<file path="src/rtl/preset_timer_pkg.sv">
// Shared encodings for the preset timer: terminal modes, direction and run state.
package preset_timer_pkg;

  localparam int unsigned MODE_W = 2;

  typedef logic [MODE_W-1:0] mode_t;

  localparam mode_t MODE_FREE    = 2'd0;
  localparam mode_t MODE_RELOAD  = 2'd1;
  localparam mode_t MODE_ONESHOT = 2'd2;

  localparam logic DIR_UP   = 1'b0;
  localparam logic DIR_DOWN = 1'b1;

  // Run state: ST_DONE is entered only on one-shot expiry and left only by preset.
  typedef enum logic {
    ST_RUN  = 1'b0,
    ST_DONE = 1'b1
  } run_state_t;

endpackage : preset_timer_pkg

</file>
<file path="src/rtl/preset_timer_if.sv">
// Control and status bundle between a timer user (master) and the timer (slave).
interface preset_timer_if
  import preset_timer_pkg::*;
#(
  parameter int unsigned WIDTH      = 8,
  parameter int unsigned PRESCALE_W = 4
);

  logic                  enable;
  logic                  preset;
  logic [WIDTH-1:0]      preset_input;
  logic                  dir;
  mode_t                 mode;
  logic [PRESCALE_W-1:0] prescale_div;
  logic [WIDTH-1:0]      count_out;
  logic                  tpulse;
  logic                  running;

  modport master (
    output enable, preset, preset_input, dir, mode, prescale_div,
    input  count_out, tpulse, running
  );

  modport slave (
    input  enable, preset, preset_input, dir, mode, prescale_div,
    output count_out, tpulse, running
  );

endinterface : preset_timer_if

</file>
<file path="src/rtl/timer_prescaler.sv">
// Clock prescaler: asserts tick on every (div+1)-th advancing cycle.
module timer_prescaler #(
  parameter int unsigned PRESCALE_W = 4
) (
  input  logic                  clk,
  input  logic                  reset,
  input  logic                  clear,
  input  logic                  advance,
  input  logic [PRESCALE_W-1:0] div,
  output logic                  tick
);

  logic [PRESCALE_W-1:0] pre_q;
  logic [PRESCALE_W-1:0] pre_d;

  // A div lowered below pre_q is not caught here; pre_q wraps through zero first.
  assign tick = advance && (pre_q == div);

  // Next prescaler value: clear wins, otherwise count while advancing, return to 0 on tick.
  always_comb begin
    pre_d = pre_q;
    if (clear) begin
      pre_d = '0;
    end else if (advance) begin
      pre_d = tick ? '0 : pre_q + PRESCALE_W'(1);
    end
  end

  // Prescaler register.
  always_ff @(posedge clk or posedge reset) begin
    if (reset) begin
      pre_q <= '0;
    end else begin
      pre_q <= pre_d;
    end
  end

endmodule : timer_prescaler

</file>
<file path="src/rtl/preset_timer.sv">
// Parameterised preset timer: up/down count, prescaler, free-run/reload/one-shot terminal modes.
module preset_timer
  import preset_timer_pkg::*;
#(
  parameter int unsigned WIDTH      = 8,
  parameter int unsigned PRESCALE_W = 4
) (
  input  logic           clk,
  input  logic           reset,
  preset_timer_if.slave  bus
);

  logic [WIDTH-1:0] count_q, count_d;
  logic [WIDTH-1:0] reload_q, reload_d;
  logic             tpulse_q, tpulse_d;
  run_state_t       state_q, state_d;

  logic             running_c;
  logic             advance_c;
  logic             tick_c;
  logic [WIDTH-1:0] terminal_c;
  logic             at_term_c;

  assign running_c  = (state_q == ST_RUN);
  assign advance_c  = bus.enable && running_c;
  assign terminal_c = (bus.dir == DIR_DOWN) ? '0 : '1;
  assign at_term_c  = (count_q == terminal_c);

  timer_prescaler #(
    .PRESCALE_W (PRESCALE_W)
  ) u_prescaler (
    .clk     (clk),
    .reset   (reset),
    .clear   (bus.preset),
    .advance (advance_c),
    .div     (bus.prescale_div),
    .tick    (tick_c)
  );

  // Next count, reload value, pulse and run state; preset overrides any same-cycle tick.
  always_comb begin
    count_d  = count_q;
    reload_d = reload_q;
    tpulse_d = 1'b0;
    state_d  = state_q;
    if (bus.preset) begin
      count_d  = bus.preset_input;
      reload_d = bus.preset_input;
      state_d  = ST_RUN;
    end else if (tick_c) begin
      if (!at_term_c) begin
        count_d = (bus.dir == DIR_DOWN) ? count_q - WIDTH'(1) : count_q + WIDTH'(1);
      end else begin
        tpulse_d = 1'b1;
        case (bus.mode)
          MODE_RELOAD:  count_d = reload_q;
          MODE_ONESHOT: state_d = ST_DONE;
          default:      count_d = (bus.dir == DIR_DOWN) ? '1 : '0;
        endcase
      end
    end
  end

  // State registers.
  always_ff @(posedge clk or posedge reset) begin
    if (reset) begin
      count_q  <= '0;
      reload_q <= '0;
      tpulse_q <= 1'b0;
      state_q  <= ST_RUN;
    end else begin
      count_q  <= count_d;
      reload_q <= reload_d;
      tpulse_q <= tpulse_d;
      state_q  <= state_d;
    end
  end

  assign bus.count_out = count_q;
  assign bus.tpulse    = tpulse_q;
  assign bus.running   = running_c;

endmodule : preset_timer

</file>
<file path="src/flat_wrapper.sv">
// flat-port wrapper written by rule: the top's interface ports become plain ports
module preset_timer_flat import preset_timer_pkg::*;
#(
  parameter int unsigned WIDTH      = 8,
  parameter int unsigned PRESCALE_W = 4
)
  (clk, reset, bus_enable, bus_preset, bus_preset_input, bus_dir, bus_mode, bus_prescale_div, bus_count_out, bus_tpulse, bus_running);
  preset_timer_if #(.WIDTH(WIDTH), .PRESCALE_W(PRESCALE_W)) bus_i ();
  input  logic clk;
  input  logic reset;
  input wire logic [$bits(bus_i.enable)-1:0] bus_enable;
  input wire logic [$bits(bus_i.preset)-1:0] bus_preset;
  input wire logic [$bits(bus_i.preset_input)-1:0] bus_preset_input;
  input wire logic [$bits(bus_i.dir)-1:0] bus_dir;
  input wire logic [$bits(bus_i.mode)-1:0] bus_mode;
  input wire logic [$bits(bus_i.prescale_div)-1:0] bus_prescale_div;
  output wire logic [$bits(bus_i.count_out)-1:0] bus_count_out;
  output wire logic [$bits(bus_i.tpulse)-1:0] bus_tpulse;
  output wire logic [$bits(bus_i.running)-1:0] bus_running;
  assign bus_i.enable = bus_enable;
  assign bus_i.preset = bus_preset;
  assign bus_i.preset_input = bus_preset_input;
  assign bus_i.dir = bus_dir;
  assign bus_i.mode = bus_mode;
  assign bus_i.prescale_div = bus_prescale_div;
  assign bus_count_out = bus_i.count_out;
  assign bus_tpulse = bus_i.tpulse;
  assign bus_running = bus_i.running;
  preset_timer #(.WIDTH(WIDTH), .PRESCALE_W(PRESCALE_W)) u_core (.clk(clk), .reset(reset), .bus(bus_i));
endmodule
</file>
<file path="config.mk">
export PLATFORM = ihp-sg13g2
export DESIGN_NAME = preset_timer_flat
export DESIGN_NICKNAME = d
export VERILOG_FILES = /design/src/rtl/preset_timer_pkg.sv /design/src/rtl/preset_timer_if.sv /design/src/rtl/timer_prescaler.sv /design/src/rtl/preset_timer.sv /design/src/flat_wrapper.sv
export SDC_FILE = /design/constraint.sdc
export NUM_CORES = 1
export LEC_CHECK = 0
export BUFFER_PORTS_ARGS = -buffer_cell sg13g2_buf_2
export CORE_AREA = 24 24 90 93
export CTS_BUF_LIST = sg13g2_buf_2
export DETAILED_ROUTE_END_ITERATION = 7
export DIE_AREA = 0 0 114 117
export PLACE_DENSITY_LB_ADDON = 0.15
export SETUP_SLACK_MARGIN = 0.5
export SKIP_CTS_REPAIR_TIMING = 1
export SYNTH_ARGS = -nofsm -noshare
export SYNTH_HDL_FRONTEND = slang
export SYNTH_HIERARCHICAL = 1
export SYNTH_SLANG_ARGS = --single-unit
</file>
<file path="constraint.sdc">
create_clock -name clk -period 2.75 [get_ports clk]
set_clock_uncertainty 0.05 [all_clocks]
set_input_delay 0.6875 -clock clk [delete_from_list [all_inputs] [get_ports clk]]
set_output_delay 0.6875 -clock clk [all_outputs]
set_load 0.05 [all_outputs]
</file>
* Yosys cells after proc, flatten, opt, wreduce, memory -nomap -nowiden *
Cells that the tools add are included.

storage, ports and cells
  register bits = 22
  output and inout port bits = 10
  input bits = 19

operators by class
  add/subtract/negate cells = 3
  equality and inequality tests = 5
  bitwise logic cells = 1
  muxes and demuxes = 17
  reductions and logical operators = 8

operators by type and width
  cell                                                                 number
  8-bit 2-to-1 mux                                                     6
  8-bit one-hot mux with 2 select lines                                1
  4-bit 2-to-1 mux                                                     3
  8-bit by 1-bit adder with 8-bit output (second input constant)       1
  8-bit == test                                                        1
  2-bit nonzero test                                                   4
  8-bit by 1-bit subtractor with 8-bit output (second input constant)  1
  1-bit 2-to-1 mux                                                     7
  4-bit by 1-bit adder with 4-bit output (second input constant)       1
  4-bit == test                                                        1
  3-bit inequality test (second input constant)                        1
  3-bit AND reduction                                                  1
  2-bit by 1-bit == test with 1-bit output (second input constant)     1
  2-bit == test (second input constant)                                1
  1-bit logical AND                                                    2
  2-bit AND reduction                                                  1
  1-bit NOT                                                            1

* Logic depth before layout (Yosys ltp) *
Gate-level depths: netlist of the first run.

  depth in word-level cells = 6
  gate-level depth with buffers = 9

* Cells and area by module *
Netlist of the first run, hierarchy kept.

modules (own cells, without submodules)
  module           area an instance (um2)  instances  cells an instance
  preset_timer     2146.2                  1          145
  timer_prescaler  466.2                   1          31

* Worst setup path before layout of the first run *
OpenSTA, ideal clock, no wires.

  path type = input-to-reg
  start point = input port bus_prescale_div[3]
  end point = register u_core.count_q[1] (netlist: u_core/bus.count_out[1])
  buffers on the path = 0
  setup time = 0.122 ns
  slack = 1.006 ns
  stages = 9
  required time = 2.578 ns
  arrival = 1.572 ns
  cell sequence = xnor2_1 > nand4_1 > nor2_2 > inv_1 > nor2_1 > inv_1 > a221oi_1 > o21ai_1 > nand3_1

on the way
  longest elaborated chain between the ends = 4

RTL lines
  item                                  line                   source
  start, declared                       flat_wrapper.sv:16     input wire logic [$bits(bus_i.prescale_div)-1:0] bus_prescale_div;
  4-bit == test                         timer_prescaler.sv:17  assign tick = advance && (pre_q == div);
  1-bit logical AND                     timer_prescaler.sv:17
  net u_core.tick_c                     preset_timer.sv:20     logic tick_c;
  2-bit nonzero test (no source line)   n/a
  2-bit AND reduction (no source line)  n/a
  end signal, assigned                  preset_timer.sv:72     count_q <= count_d;
  end, declared                         preset_timer.sv:13     logic [WIDTH-1:0] count_q, count_d;

The timed path passes the listed nets, and every way through them passes these cells.
A chain may end at the register's enable or synchronous reset.

* Final worst setup path of the first run *
  start point = input port bus_dir
  end point = register u_core.count_q[2] (netlist: u_core/bus.count_out[2])

on the way
  longest elaborated chain between the ends = 5
  elaborated cells on any way between the ends = 10

RTL lines
  item                                                                           line                                    source
  start, declared                                                                flat_wrapper.sv:14                      input wire logic [$bits(bus_i.dir)-1:0] bus_dir;
  8-bit 2-to-1 mux, on equally long branches                                     preset_timer.sv:26, preset_timer.sv:58
  8-bit == test / 8-bit one-hot mux with 2 select lines (equally long branches)  preset_timer.sv:27, preset_timer.sv:55
  8-bit 2-to-1 mux                                                               preset_timer.sv:51                      if (!at_term_c) begin
  8-bit 2-to-1 mux                                                               preset_timer.sv:50                      end else if (tick_c) begin
  8-bit 2-to-1 mux                                                               preset_timer.sv:46                      if (bus.preset) begin

Several ways; a longest one is shown, not always the timed one. The select of a mux whose other input is x is not followed.

==> impl_metrics.csv, run 1 <==
group,metric,value,unit
global_routing,grt_start_max_net_pins,9,
layout,syn_to_final_growth,12.4,%
logic_synthesis,synthMostInstantiatedCell,"dfrbpq_1",
timing,finalMaxSlewViolations,0,
layout,diodes,0,
logic_synthesis,ys_seq_area_frac,0.413,
timing,finalHoldViolCount,0,
route,viasPerCell,6.58,
layout,utilization,0.695,
place,port_buffers,28,
logic_synthesis,synth_seq_cells,22,
global_routing,track_usage,0.0586,
pwr,internal-power,0.000542,W
pwr,p_leak,93.7,nW
outcome,status,"finished clean",
layout,num-nets-final,235,
route,drt_iter0_markers,136,
cts,cts.clk_slew.worst_paths,0.07,ns
logic_synthesis,synth_top_area_share,0.413,
timing,rsz0062_at_grt,"no",
pwr,pwr-share-seq,0.674,
floorplanning,die_x,114,µm
worst_setup_path,crit_fanout,8,
route,post_drt_wl_per_cell,25.6,µm
cts,clk_latency,0.20,ns
global_routing,grt_pass1_vias,1383,
job,maxCapViolations,0,
layout,fillers,214,
cts,cts_buffers,5,
worst_setup_path,cp-end-kind,"flop",
logic_synthesis,syn-num-nets,195,
worst_setup_path,crit_path_start_kind,"input port",
logic_synthesis,synth_area,0.00261,mm²
pwr,power.net_switching,0.000159,W
route,vias,1421,
timing,setup_violations,0,
logic_synthesis,syn_avg_cell_area,14.8,µm²
worst_setup_path,path_class,"in -> reg",
floorplanning,die_h,117,µm
cts,cts_root_buf,"buf_2",
worst_setup_path,worstPathArrival,2.02,ns
logic_synthesis,syn_inst,176,
timing,slew_headroom,0.871,
cts,tritoncts,"built",
worst_setup_path,critPathRequiredTime,2.79,ns
timing,layout_setup_ws,0.770,ns
floorplanning,dieArea,0.0133,mm²
timing,fin_crit_sh,0.720,
logic_synthesis,yosys-top-cells-count,"dfrbpq_1 (22), o21ai_1 (20), inv_1 (15), a21oi_1 (12), nand2_1 (12)",
logic_synthesis,ys_types,34,
cts,clock-sinks,22,
pwr,pwr-share-comb,0.175,
route,wirelength,5.54,mm
logic_synthesis,yosys_warnings,5,
route,detail-route-antenna-nets,0,
timing,period_needed,1.98,ns
pwr,clkPwrFrac,0.152,
logic_synthesis,ys_top_cells_by_area,"dfrbpq_1 (41%), o21ai_1 (6.9%), a21oi_1 (4.2%)",
timing,worstMarginPinSlew,0.323,ns
global_routing,grt_antenna_before_repair,0,
layout,final_layout_size_suffix_gt1_frac,0.190,
pwr,ir_worst_vdd,0.00362,V
floorplanning,start_util,0.618,
timing,timing.fmax,0.505,GHz
pwr,power_density,239,mW/mm²
pwr,power,0.000701,W
route,firstDrtPassIters,4,
route,drc,0,
timing,finalSetupTns,0,ns
global_routing,gr-total-overflow,0,
global_routing,grt_pass1_wl,8.71,mm
place,post-place-ws,0.575,ns
logic_synthesis,synth_ff_type,"dfrbpq_1",
floorplanning,coreArea,0.00423,mm²
floorplanning,num_rows,17,
logic_synthesis,synth_top_cell_by_area,"dfrbpq_1",
min_path,hold_path.class,"reg -> reg",
timing,drv_fanout,0,
pwr,swShare,0.226,
floorplanning,ios,29,
place,hpwl,4.45,mm
place,gp_congestion,0.469,
cts,clockBufferDepth,2,
cts,htreeDepth,2,
floorplanning,nWellTaps,0,
critical path, stage by stage:
cell	delay, ns
buf_2	0.10
inv_1	0.12
or4_1	0.24
a22oi_1	0.27
buf_2	0.21
mux2_1	0.19
a22oi_1	0.13
o21ai_1	0.07
cell usage in the layout, fill, tap and decap left out, types with 4 or more instances in the layout:
cell	Yosys	final
nor2b_1	6	6
xnor2_1	5	5
nor3_1	7	7
nand2_1	12	12
nor2_1	7	7
inv_1	15	17
buf_2	0	34
a22oi_1	7	7
dfrbpq_1	22	22
a21oi_1	12	12
o21ai_1	20	20
nand2b_1	4	4
nand3_1	7	7
a21o_1	5	5
buf_1	2	8
mux2_1	6	6
and2_1	7	7
cell type report:
| class | count | area (µm²) | area share |
|---|---|---|---|
| Clock inverter | 2 | 10.9 | 0.00371 |
| Sequential cell | 22 | 1080 | 0.367 |
| Inverter | 16 | 88.9 | 0.0303 |
| Timing Repair Buffer | 37 | 321 | 0.109 |
| Clock buffer | 5 | 45.4 | 0.0154 |
| Multi-Input combinational cell | 134 | 1390 | 0.474 |
stage by stage:
step	hold slack (ns)	instance area (µm²)	instances
2_1_floorplan	0.219	2610	176
3_3_place_gp	0.230	2880	209
3_5_place_dp	0.232	2880	209
4_1_cts	0.255	2940	216
5_1_grt	0.269	2940	216
6_report	0.250	2940	216
state kept, by name, summed over array words and instances (netlist names):
signal / count
u_core/bus.count_out: 8
u_core/reload_q: 8
u_core/u_prescaler/pre_q: 4
u_core/bus.tpulse: 1
u_core/state_q: 1
cell families after synthesis:
logic type                synth area share
DFF                                  0.413
buffers and inverters               0.0542
and+or+nand+nor                      0.260
AOI/OAI and AO/OA                    0.187
xor gates and xnor gates            0.0444
muxes                               0.0417
final timing paths:
kind	cells past startpoint	slack, ns	start	end
max reg2reg	7	1.05	u_core/bus.count_out[0]	u_core/bus.count_out[2]
min reg2reg	2	0.25	u_core/reload_q[2]	u_core/reload_q[2]
max in group asynchronous	3	1.64	reset	u_core/reload_q[5]
min in group asynchronous	2	0.71	reset	u_core/bus.count_out[6]
max	8	0.77	bus_dir	u_core/bus.count_out[2]
min	2	0.25	u_core/reload_q[2]	u_core/reload_q[2]
metal layers:
layer / global-route usage / up-vias / wire length, µm
Metal1: - / 712 / -
Metal2: 0.153 / 641 / 2800
Metal3: 0.0856 / 66 / 2360
Metal4: 0.00242 / 2 / 375
Metal5: 0 / - / 2
power groups by stage:
stage	Combinational, W	Sequential, W	Clock (W)
after global placement	0.000118	0.000478	0
final	0.000122	0.000472	0.000106
after floorplan	0.0000632	0.000494	0
after CTS	0.000122	0.000472	0.000110
after global routing	0.000134	0.000474	0.000123
after detailed placement	0.000122	0.000479	0
Power figures use the tool's default switching activity.
==> inputs of run 2 (changes only) <==
--- a/config.mk
+++ b/config.mk
@@ -5,11 +5,12 @@
 export SDC_FILE = /design/constraint.sdc
 export NUM_CORES = 1
 export LEC_CHECK = 0
+export ABC_AREA = 1
 export BUFFER_PORTS_ARGS = -buffer_cell sg13g2_buf_2
-export CORE_AREA = 24 24 90 93
+export CORE_AREA = 24 24 97 100
 export CTS_BUF_LIST = sg13g2_buf_2
 export DETAILED_ROUTE_END_ITERATION = 7
-export DIE_AREA = 0 0 114 117
+export DIE_AREA = 0 0 121 124
 export PLACE_DENSITY_LB_ADDON = 0.15
 export SETUP_SLACK_MARGIN = 0.5
 export SKIP_CTS_REPAIR_TIMING = 1
==> constraint.sdc (replaced) <==
create_clock -name clk -period 1.7 [get_ports clk]
set_clock_uncertainty 0.05 [all_clocks]
set_input_delay 0.425 -clock clk [delete_from_list [all_inputs] [get_ports clk]]
set_output_delay 0.425 -clock clk [all_outputs]
set_load 0.05 [all_outputs]
==> run 2 against run 1 <==
Worst setup slack got worse by 0.65 ns. Routed wire length rose by 5.0%. Sequential power rose by 69%. Utilization fell by 5.8 points. Global-route usage fell by 0.64 points. Combinational power rose to 3.5 times the previous value. Cell count rose by 24%. Critical endpoint is now u_core/bus.count_out[6]. Largest cell class unchanged.
==> impl_metrics.csv, run 2 <==
group,metric,value,unit
pwr,power.net_switching,0.000409,W
route,detail-route-antenna-nets,0,
route,post_drt_wl_per_cell,21.7,µm
global_routing,gr-total-overflow,0,
logic_synthesis,yosys-top-cells-count,"inv_1 (33), nand2_1 (31), o21ai_1 (25), dfrbpq_1 (22)",
floorplanning,num_rows,19,
job,maxCapViolations,0,
worst_setup_path,worstPathArrival,1.61,ns
route,wirelength,5.82,mm
place,hpwl,4.62,mm
worst_setup_path,crit_chain,"buf_16, buf_16, xnor2_1, buf_1, o21ai_1, inv_1, o21ai_1, nand2_1, nand2_2, xnor2_1, nand2_1, o21ai_1, nand2_1, a22oi_1",
global_routing,grt.metal3_usage,0.0870,
worst_setup_path,cp-end-kind,"flop",
route,viasPerCell,5.71,
cts,clk_latency,0.20,ns
pwr,ir_worst_vdd,0.00339,V
timing,finalMaxSlewViolations,0,
route,vias,1529,
global_routing,grt_util_metal2,0.125,
worst_setup_path,path_class,"in -> reg",
global_routing,use_metal4,0,
timing,whs,0.260,ns
route,firstDrtPassIters,4,
timing,worstMarginPinSlew,0.221,ns
floorplanning,die_h,124,µm
pwr,pwr-share-seq,0.571,
logic_synthesis,synth_top_cell_by_area,"dfrbpq_1",
outcome,status,"finished clean",
logic_synthesis,synth_top_area_share,0.402,
timing,finalSetupTns,0,ns
timing,slew_headroom,0.912,
pwr,power,0.00140,W
cts,tritoncts,"built",
worst_setup_path,max_stage_delay,0.17,ns
min_path,hold_path.class,"reg -> reg",
worst_setup_path,critical_path.top_delay_family,"compound AO/OA/AOI/OAI gates",
pwr,pwr-share-comb,0.307,
cts,htreeDepth,2,
logic_synthesis,ys_top_cells_by_area,"dfrbpq_1 (40%), o21ai_1 (8.5%), nand2_1 (8.4%)",
pwr,swShare,0.292,
logic_synthesis,yosys_warnings,5,
worst_setup_path,crit_fanout,4,
cts,cts.clk_slew.worst_paths,0.07,ns
layout,final_common_cell,"inv_1",
logic_synthesis,ys_types,23,
layout,final_cells,268,
floorplanning,dieArea,0.0150,mm²
place,gp_congestion,0.493,
place,dp_cells,248,
logic_synthesis,synth_area,0.00268,mm²
global_routing,grt_antenna_before_repair,0,
logic_synthesis,syn_avg_cell_area,13.4,µm²
place,port_buffers,28,
floorplanning,nWellTaps,0,
pwr,p_leak,136,nW
global_routing,grt_pass1_wl,8.86,mm
floorplanning,start_util,0.511,
worst_setup_path,path_buf_inv,4,
floorplanning,die_x,121,µm
timing,period_needed,1.58,ns
layout,final_layout_size_suffix_gt1_frac,0.231,
logic_synthesis,synthMostInstantiatedCell,"inv_1",
timing,fin_crit_sh,0.927,
worst_setup_path,crit_path_start_kind,"input port",
layout,utilization,0.637,
cts,clockBufferDepth,2,
global_routing,grt_start_max_net_pins,9,
cts,clock-sinks,22,
timing,drv_fanout,0,
worst_setup_path,critPathRequiredTime,1.73,ns
layout,num-nets-final,287,
timing,finalHoldViolCount,0,
floorplanning,coreArea,0.00524,mm²
global_routing,track_usage,0.0522,
route,drt_iter0_markers,136,
cts,cts_root_buf,"buf_2",
layout,diodes,0,
global_routing,grt_pass1_vias,1494,
worst_setup_path,crit_slowest_cell,"o21ai_1",
logic_synthesis,ys_seq_area_frac,0.402,
logic_synthesis,synth_ff_type,"dfrbpq_1",
logic_synthesis,syn-num-nets,219,
timing,rsz0062_at_grt,"yes",
global_routing,busiest_layer,"Metal2",
pwr,internal-power,0.000990,W
pwr,power_density,419,mW/mm²
route,drc,0,
timing,setup_violations,0,
layout,syn_to_final_growth,24.7,%
cts,cts_buffers,5,
pwr,clkPwrFrac,0.122,
layout,final_cell_mix,"inv_1 (34), buf_2 (33), buf_1 (33), nand2_1 (28), o21ai_1 (25)",
floorplanning,ios,29,
logic_synthesis,syn_inst,200,
timing,timing.fmax,0.635,GHz
logic_synthesis,synth_seq_cells,22,
==> run 2: cell types whose count changed after synthesis, moves of 4 or more <==
cell / previous run / this run
a21o_1: 5 / 0
and2_1: 7 / 0
nor3_1: 7 / 0
nand2b_1: 4 / 0
mux2_1: 6 / 1
nand2_2: 0 / 6
xor2_1: 3 / 8
o21ai_1: 20 / 25
nand2_1: 12 / 31
inv_1: 15 / 33
nor2_1: 7 / 14
==> run 2: worst min-delay path, stage by stage (launching register included) <==
cell      delay [ns]
dfrbpq_1        0.18
inv_1           0.05
o21ai_1         0.05
==> run 2: layout make-up <==
class                      instances  area, µm²
clock inverter                     2       10.9
multi-input combinational        136       1330
timing repair buffer              66        655
sequential                        22       1080
fill                             292       1900
inverter                          37        218
clock buffer                       5       45.4
==> run 2: stage by stage <==
step / setup WS [ns] / cell area [µm²]
floorplan: 0.126 / 2720
global placement: 0.0203 / 3050
detailed placement: -0.0439 / 3050
CTS: 0.165 / 3100
global route: 0.0247 / 3340
finish: 0.124 / 3340
==> run 2: path summary, 6_finish.rpt <==
kind | slack, ns | start | cells after the start | endpoint
setup / recovery | 0.12 | bus_dir | 14 | u_core/bus.count_out[6]
hold / removal | 0.26 | u_core/reload_q[1] | 2 | u_core/reload_q[1]
setup reg to reg | 0.22 | u_core/bus.count_out[1] | 12 | u_core/bus.count_out[6]
hold reg to reg | 0.26 | u_core/reload_q[1] | 2 | u_core/reload_q[1]
max in group asynchronous | 0.77 | reset | 3 | u_core/bus.count_out[4]
min in group asynchronous | 0.46 | reset | 2 | u_core/u_prescaler/pre_q[2]
==> run 2: kinds of logic after synthesis <==
family | share of synthesized area
XOR/XNOR | 0.0705
multiplexers | 0.00678
AO/OA/AOI/OAI | 0.179
buffers and inverters | 0.107
flip-flops | 0.402
AND/OR/NAND/NOR | 0.234
==> run 2: routing by layer <==
metal   vias to the layer above  wire, µm
Metal2                      679      3060
Metal5                        -         0
Metal1                      801         -
Metal4                        0       218
Metal3                       49      2540
==> run 2: power by group through the flow <==
stage / Clock (W) / Combinational (W) / Sequential (W)
after global placement: 0 / 0.000367 / 0.000808
after floorplan: 0 / 0.000211 / 0.000855
after global routing: 0.000196 / 0.000470 / 0.000804
final: 0.000170 / 0.000430 / 0.000799
after CTS: 0.000174 / 0.000377 / 0.000798
after detailed placement: 0 / 0.000375 / 0.000810
==> inputs of run 3 (changes only) <==
--- a/config.mk
+++ b/config.mk
@@ -5,16 +5,15 @@
 export SDC_FILE = /design/constraint.sdc
 export NUM_CORES = 1
 export LEC_CHECK = 0
-export ABC_AREA = 1
+export ABC_AREA = 0
 export BUFFER_PORTS_ARGS = -buffer_cell sg13g2_buf_2
-export CORE_AREA = 24 24 97 100
+export CORE_AREA = 24 24 96 99
 export CTS_BUF_LIST = sg13g2_buf_2
 export DETAILED_ROUTE_END_ITERATION = 7
-export DIE_AREA = 0 0 121 124
+export DIE_AREA = 0 0 120 123
 export PLACE_DENSITY_LB_ADDON = 0.15
 export SETUP_SLACK_MARGIN = 0.5
 export SKIP_CTS_REPAIR_TIMING = 1
 export SYNTH_ARGS = -nofsm -noshare
 export SYNTH_HDL_FRONTEND = slang
-export SYNTH_HIERARCHICAL = 1
 export SYNTH_SLANG_ARGS = --single-unit
==> run 3 against run 2 <==
Register-to-register slack improved by 0.09 ns. Sequential share of layout area up 3.2 points. Hold slack got worse by 0.0069 ns. Global-route usage shrank 0.33 points. Highest routed layer unchanged. Cell area shrank 7.9%. Total power down 16%. Critical path type unchanged. Maximum frequency up 13%. Routed wire length down 9.9%.
==> impl_metrics.csv, run 3 <==
group,metric,value,unit
floorplanning,dieArea,0.0148,mm²
worst_setup_path,crit_top_cell,"buf_2",
pwr,power_density,380,mW/mm²
job,maxCapViolations,0,
global_routing,gr-total-overflow,0,
global_routing,grt_pass1_vias,1303,
place,dp_cells,203,
place,port_buffers,28,
global_routing,grt_start_max_net_pins,9,
worst_setup_path,crit_slowest_cell,"mux2_2",
route,drc,0,
layout,final_cells,223,
timing,period_needed,1.40,ns
timing,drv_fanout,0,
worst_setup_path,path_class,"in -> reg",
floorplanning,die_h,123,µm
floorplanning,ios,29,
floorplanning,start_util,0.496,
layout,diodes,0,
floorplanning,num_rows,19,
logic_synthesis,synth_top_area_share,0.420,
cts,clk_latency,0.21,ns
timing,timing.fmax,0.715,GHz
outcome,status,"finished clean",
logic_synthesis,syn_inst,165,
logic_synthesis,yosys_warnings,1,
timing,worstMarginPinSlew,0.243,ns
layout,final_cell_mix,"buf_2 (38), buf_1 (21), nor2_1 (14), o21ai_1 (14), dfrbpq_1 (14)",
route,drt_iter0_markers,77,
min_path,hold_path.class,"reg -> reg",
worst_setup_path,ff2ff_path_depth,7,
logic_synthesis,syn_avg_cell_area,15.5,µm²
logic_synthesis,ys_seq_area_frac,0.420,
route,dr_wl_metal3,2.20,mm
cts,tritoncts,"built",
cts,htreeDepth,2,
worst_setup_path,crit_cells,8,
logic_synthesis,synth_seq_cells,22,
floorplanning,nWellTaps,0,
logic_synthesis,ys_types,28,
route,vias,1289,
pwr,power,0.00117,W
floorplanning,die_x,120,µm
timing,fin_crit_sh,0.823,
floorplanning,coreArea,0.00517,mm²
layout,num-nets-final,241,
global_routing,grt_pass1_wl,8.09,mm
timing,rsz0062_at_grt,"yes",
worst_setup_path,crit_path_start_kind,"input port",
layout,final_common_cell,"buf_2",
cts,clock-sinks,22,
route,viasPerCell,5.78,
route,detail-route-antenna-nets,0,
worst_setup_path,crit_chain,"buf_2, inv_1, nand4_1, a22oi_1, buf_2, mux2_2, mux2_1, o21ai_1",
cts,cts_buffers,5,
worst_setup_path,path_buf_inv,3,
logic_synthesis,synth_area,0.00257,mm²
place,placed_area,0.00288,mm²
place,hpwl,4.07,mm
worst_setup_path,crit_fanout,7,
route,wirelength,5.24,mm
global_routing,track_usage,0.0488,
worst_setup_path,critical_path.top_delay_family,"buffers and inverters",
logic_synthesis,ys_top_cells_by_area,"dfrbpq_1 (42%), mux2_1 (5.7%), o21ai_1 (5.0%)",
worst_setup_path,critPathRequiredTime,1.73,ns
worst_setup_path,worstPathArrival,1.43,ns
logic_synthesis,syn-num-nets,184,
logic_synthesis,yosys-top-cells-count,"dfrbpq_1 (22), nor2_1 (14), o21ai_1 (14), nand2_1 (13), a21oi_1 (12)",
timing,setup_violations,0,
pwr,p_leak,144,nW
cts,cts.clk_slew.worst_paths,0.08,ns
logic_synthesis,synth_ff_type,"dfrbpq_1",
pwr,ir_worst_vdd,0.00492,V
layout,fillers,298,
global_routing,grt_antenna_before_repair,0,
logic_synthesis,synthMostInstantiatedCell,"dfrbpq_1",
place,gp_congestion,0.497,
worst_setup_path,reg2reg_slack,0.31,ns
timing,finalHoldViolCount,0,
worst_setup_path,cp-end-kind,"flop",
route,metal4_length,73,µm
route,firstDrtPassIters,4,
layout,syn_to_final_growth,19.9,%
cts,cts_root_buf,"buf_2",
route,wl_metal2,2.97,mm
timing,slew_headroom,0.903,
worst_setup_path,max_stage_delay,0.19,ns
route,post_drt_wl_per_cell,23.5,µm
cts,clockBufferDepth,2,
logic_synthesis,synth_top_cell_by_area,"dfrbpq_1",
min_path,min_path_cells,2,
layout,stdcell_area,0.00308,mm²
layout,final_layout_size_suffix_gt1_frac,0.265,
timing,finalMaxSlewViolations,0,
run 3: changes by cell type in the layout (fill, tap and decap cells not counted), moves of 6 or more:
| cell | before | now |
|---|---|---|
| dfrbpq_1 | 21 | 14 |
| mux2_1 | 1 | 8 |
| nand2b_1 | 0 | 6 |
| buf_1 | 33 | 21 |
| inv_1 | 34 | 13 |
| nand2_2 | 9 | 0 |
| dfrbpq_2 | 1 | 8 |
| o21ai_1 | 25 | 14 |
| nand2_1 | 28 | 13 |
run 3: cell type report:
class,count,area (µm²),share of cell area
Multi-Input combinational cell,128,1390,0.453
Sequential cell,22,1090,0.355
Timing Repair Buffer,54,466,0.152
Inverter,11,59.9,0.0195
Clock buffer,6,54.4,0.0177
Clock inverter,2,10.9,0.00354
run 3: worst paths after layout:
kind / startpoint / to
setup / recovery: bus_dir / u_core.bus.count_out[3]
hold / removal: u_core.reload_q[1] / u_core.reload_q[1]
setup reg to reg: u_core.bus.count_out[5] / u_core.bus.count_out[3]
hold reg to reg: u_core.reload_q[1] / u_core.reload_q[1]
max in group asynchronous: reset / u_core.bus.count_out[6]
min in group asynchronous: reset / u_core.bus.count_out[2]
run 3: kinds of logic (layout without fill, tap and decap cells):
logic type | after synthesis | in the layout | synth area share
flops | 22 | 22 | 0.420
xor+xnor | 14 | 14 | 0.0792
buf+inv | 15 | 73 | 0.0410
simple gates | 64 | 64 | 0.228
compound gates | 39 | 39 | 0.151
mux | 11 | 11 | 0.0799
run 3: power by group:
part | switching, W | internal [W] | total (W)
Sequential | 0.0000274 | 0.000738 | 0.000765
Combinational | 0.000118 | 0.0000954 | 0.000214
Clock | 0.000116 | 0.0000736 | 0.000190
Total | 0.000262 | 0.000907 | 0.00117
run 3: routing by layer:
layer   vias to the layer above  global-route usage  part of all wire
Metal5                        -                   0                 0
Metal4                        0                   0             0.014
Metal3                       17              0.0782              0.42
Metal2                      572               0.121              0.57
Metal1                      700                   -                 -
run 3: worst register-to-register path, delay by kind of cell (launching register included):
| kind | cells | stage delay, ns |
|---|---|---|
| compound gates | 2 | 0.19 |
| buf+inv | 1 | 0.15 |
| flops | 1 | 0.24 |
| mux | 2 | 0.31 |
| simple gates | 2 | 0.33 |
run 3: stage by stage:
stage                     utilization  TNS (ns)  hold slack, ns  setup WS (ns)
after detailed placement        0.558   -0.0181           0.236        -0.0181
after CTS                       0.570         0           0.258          0.161
after floorplan                     -         0           0.217          0.212
final                           0.595         0           0.253          0.301
after global routing            0.595         0           0.273          0.256
after global placement          0.558         0           0.233         0.0522
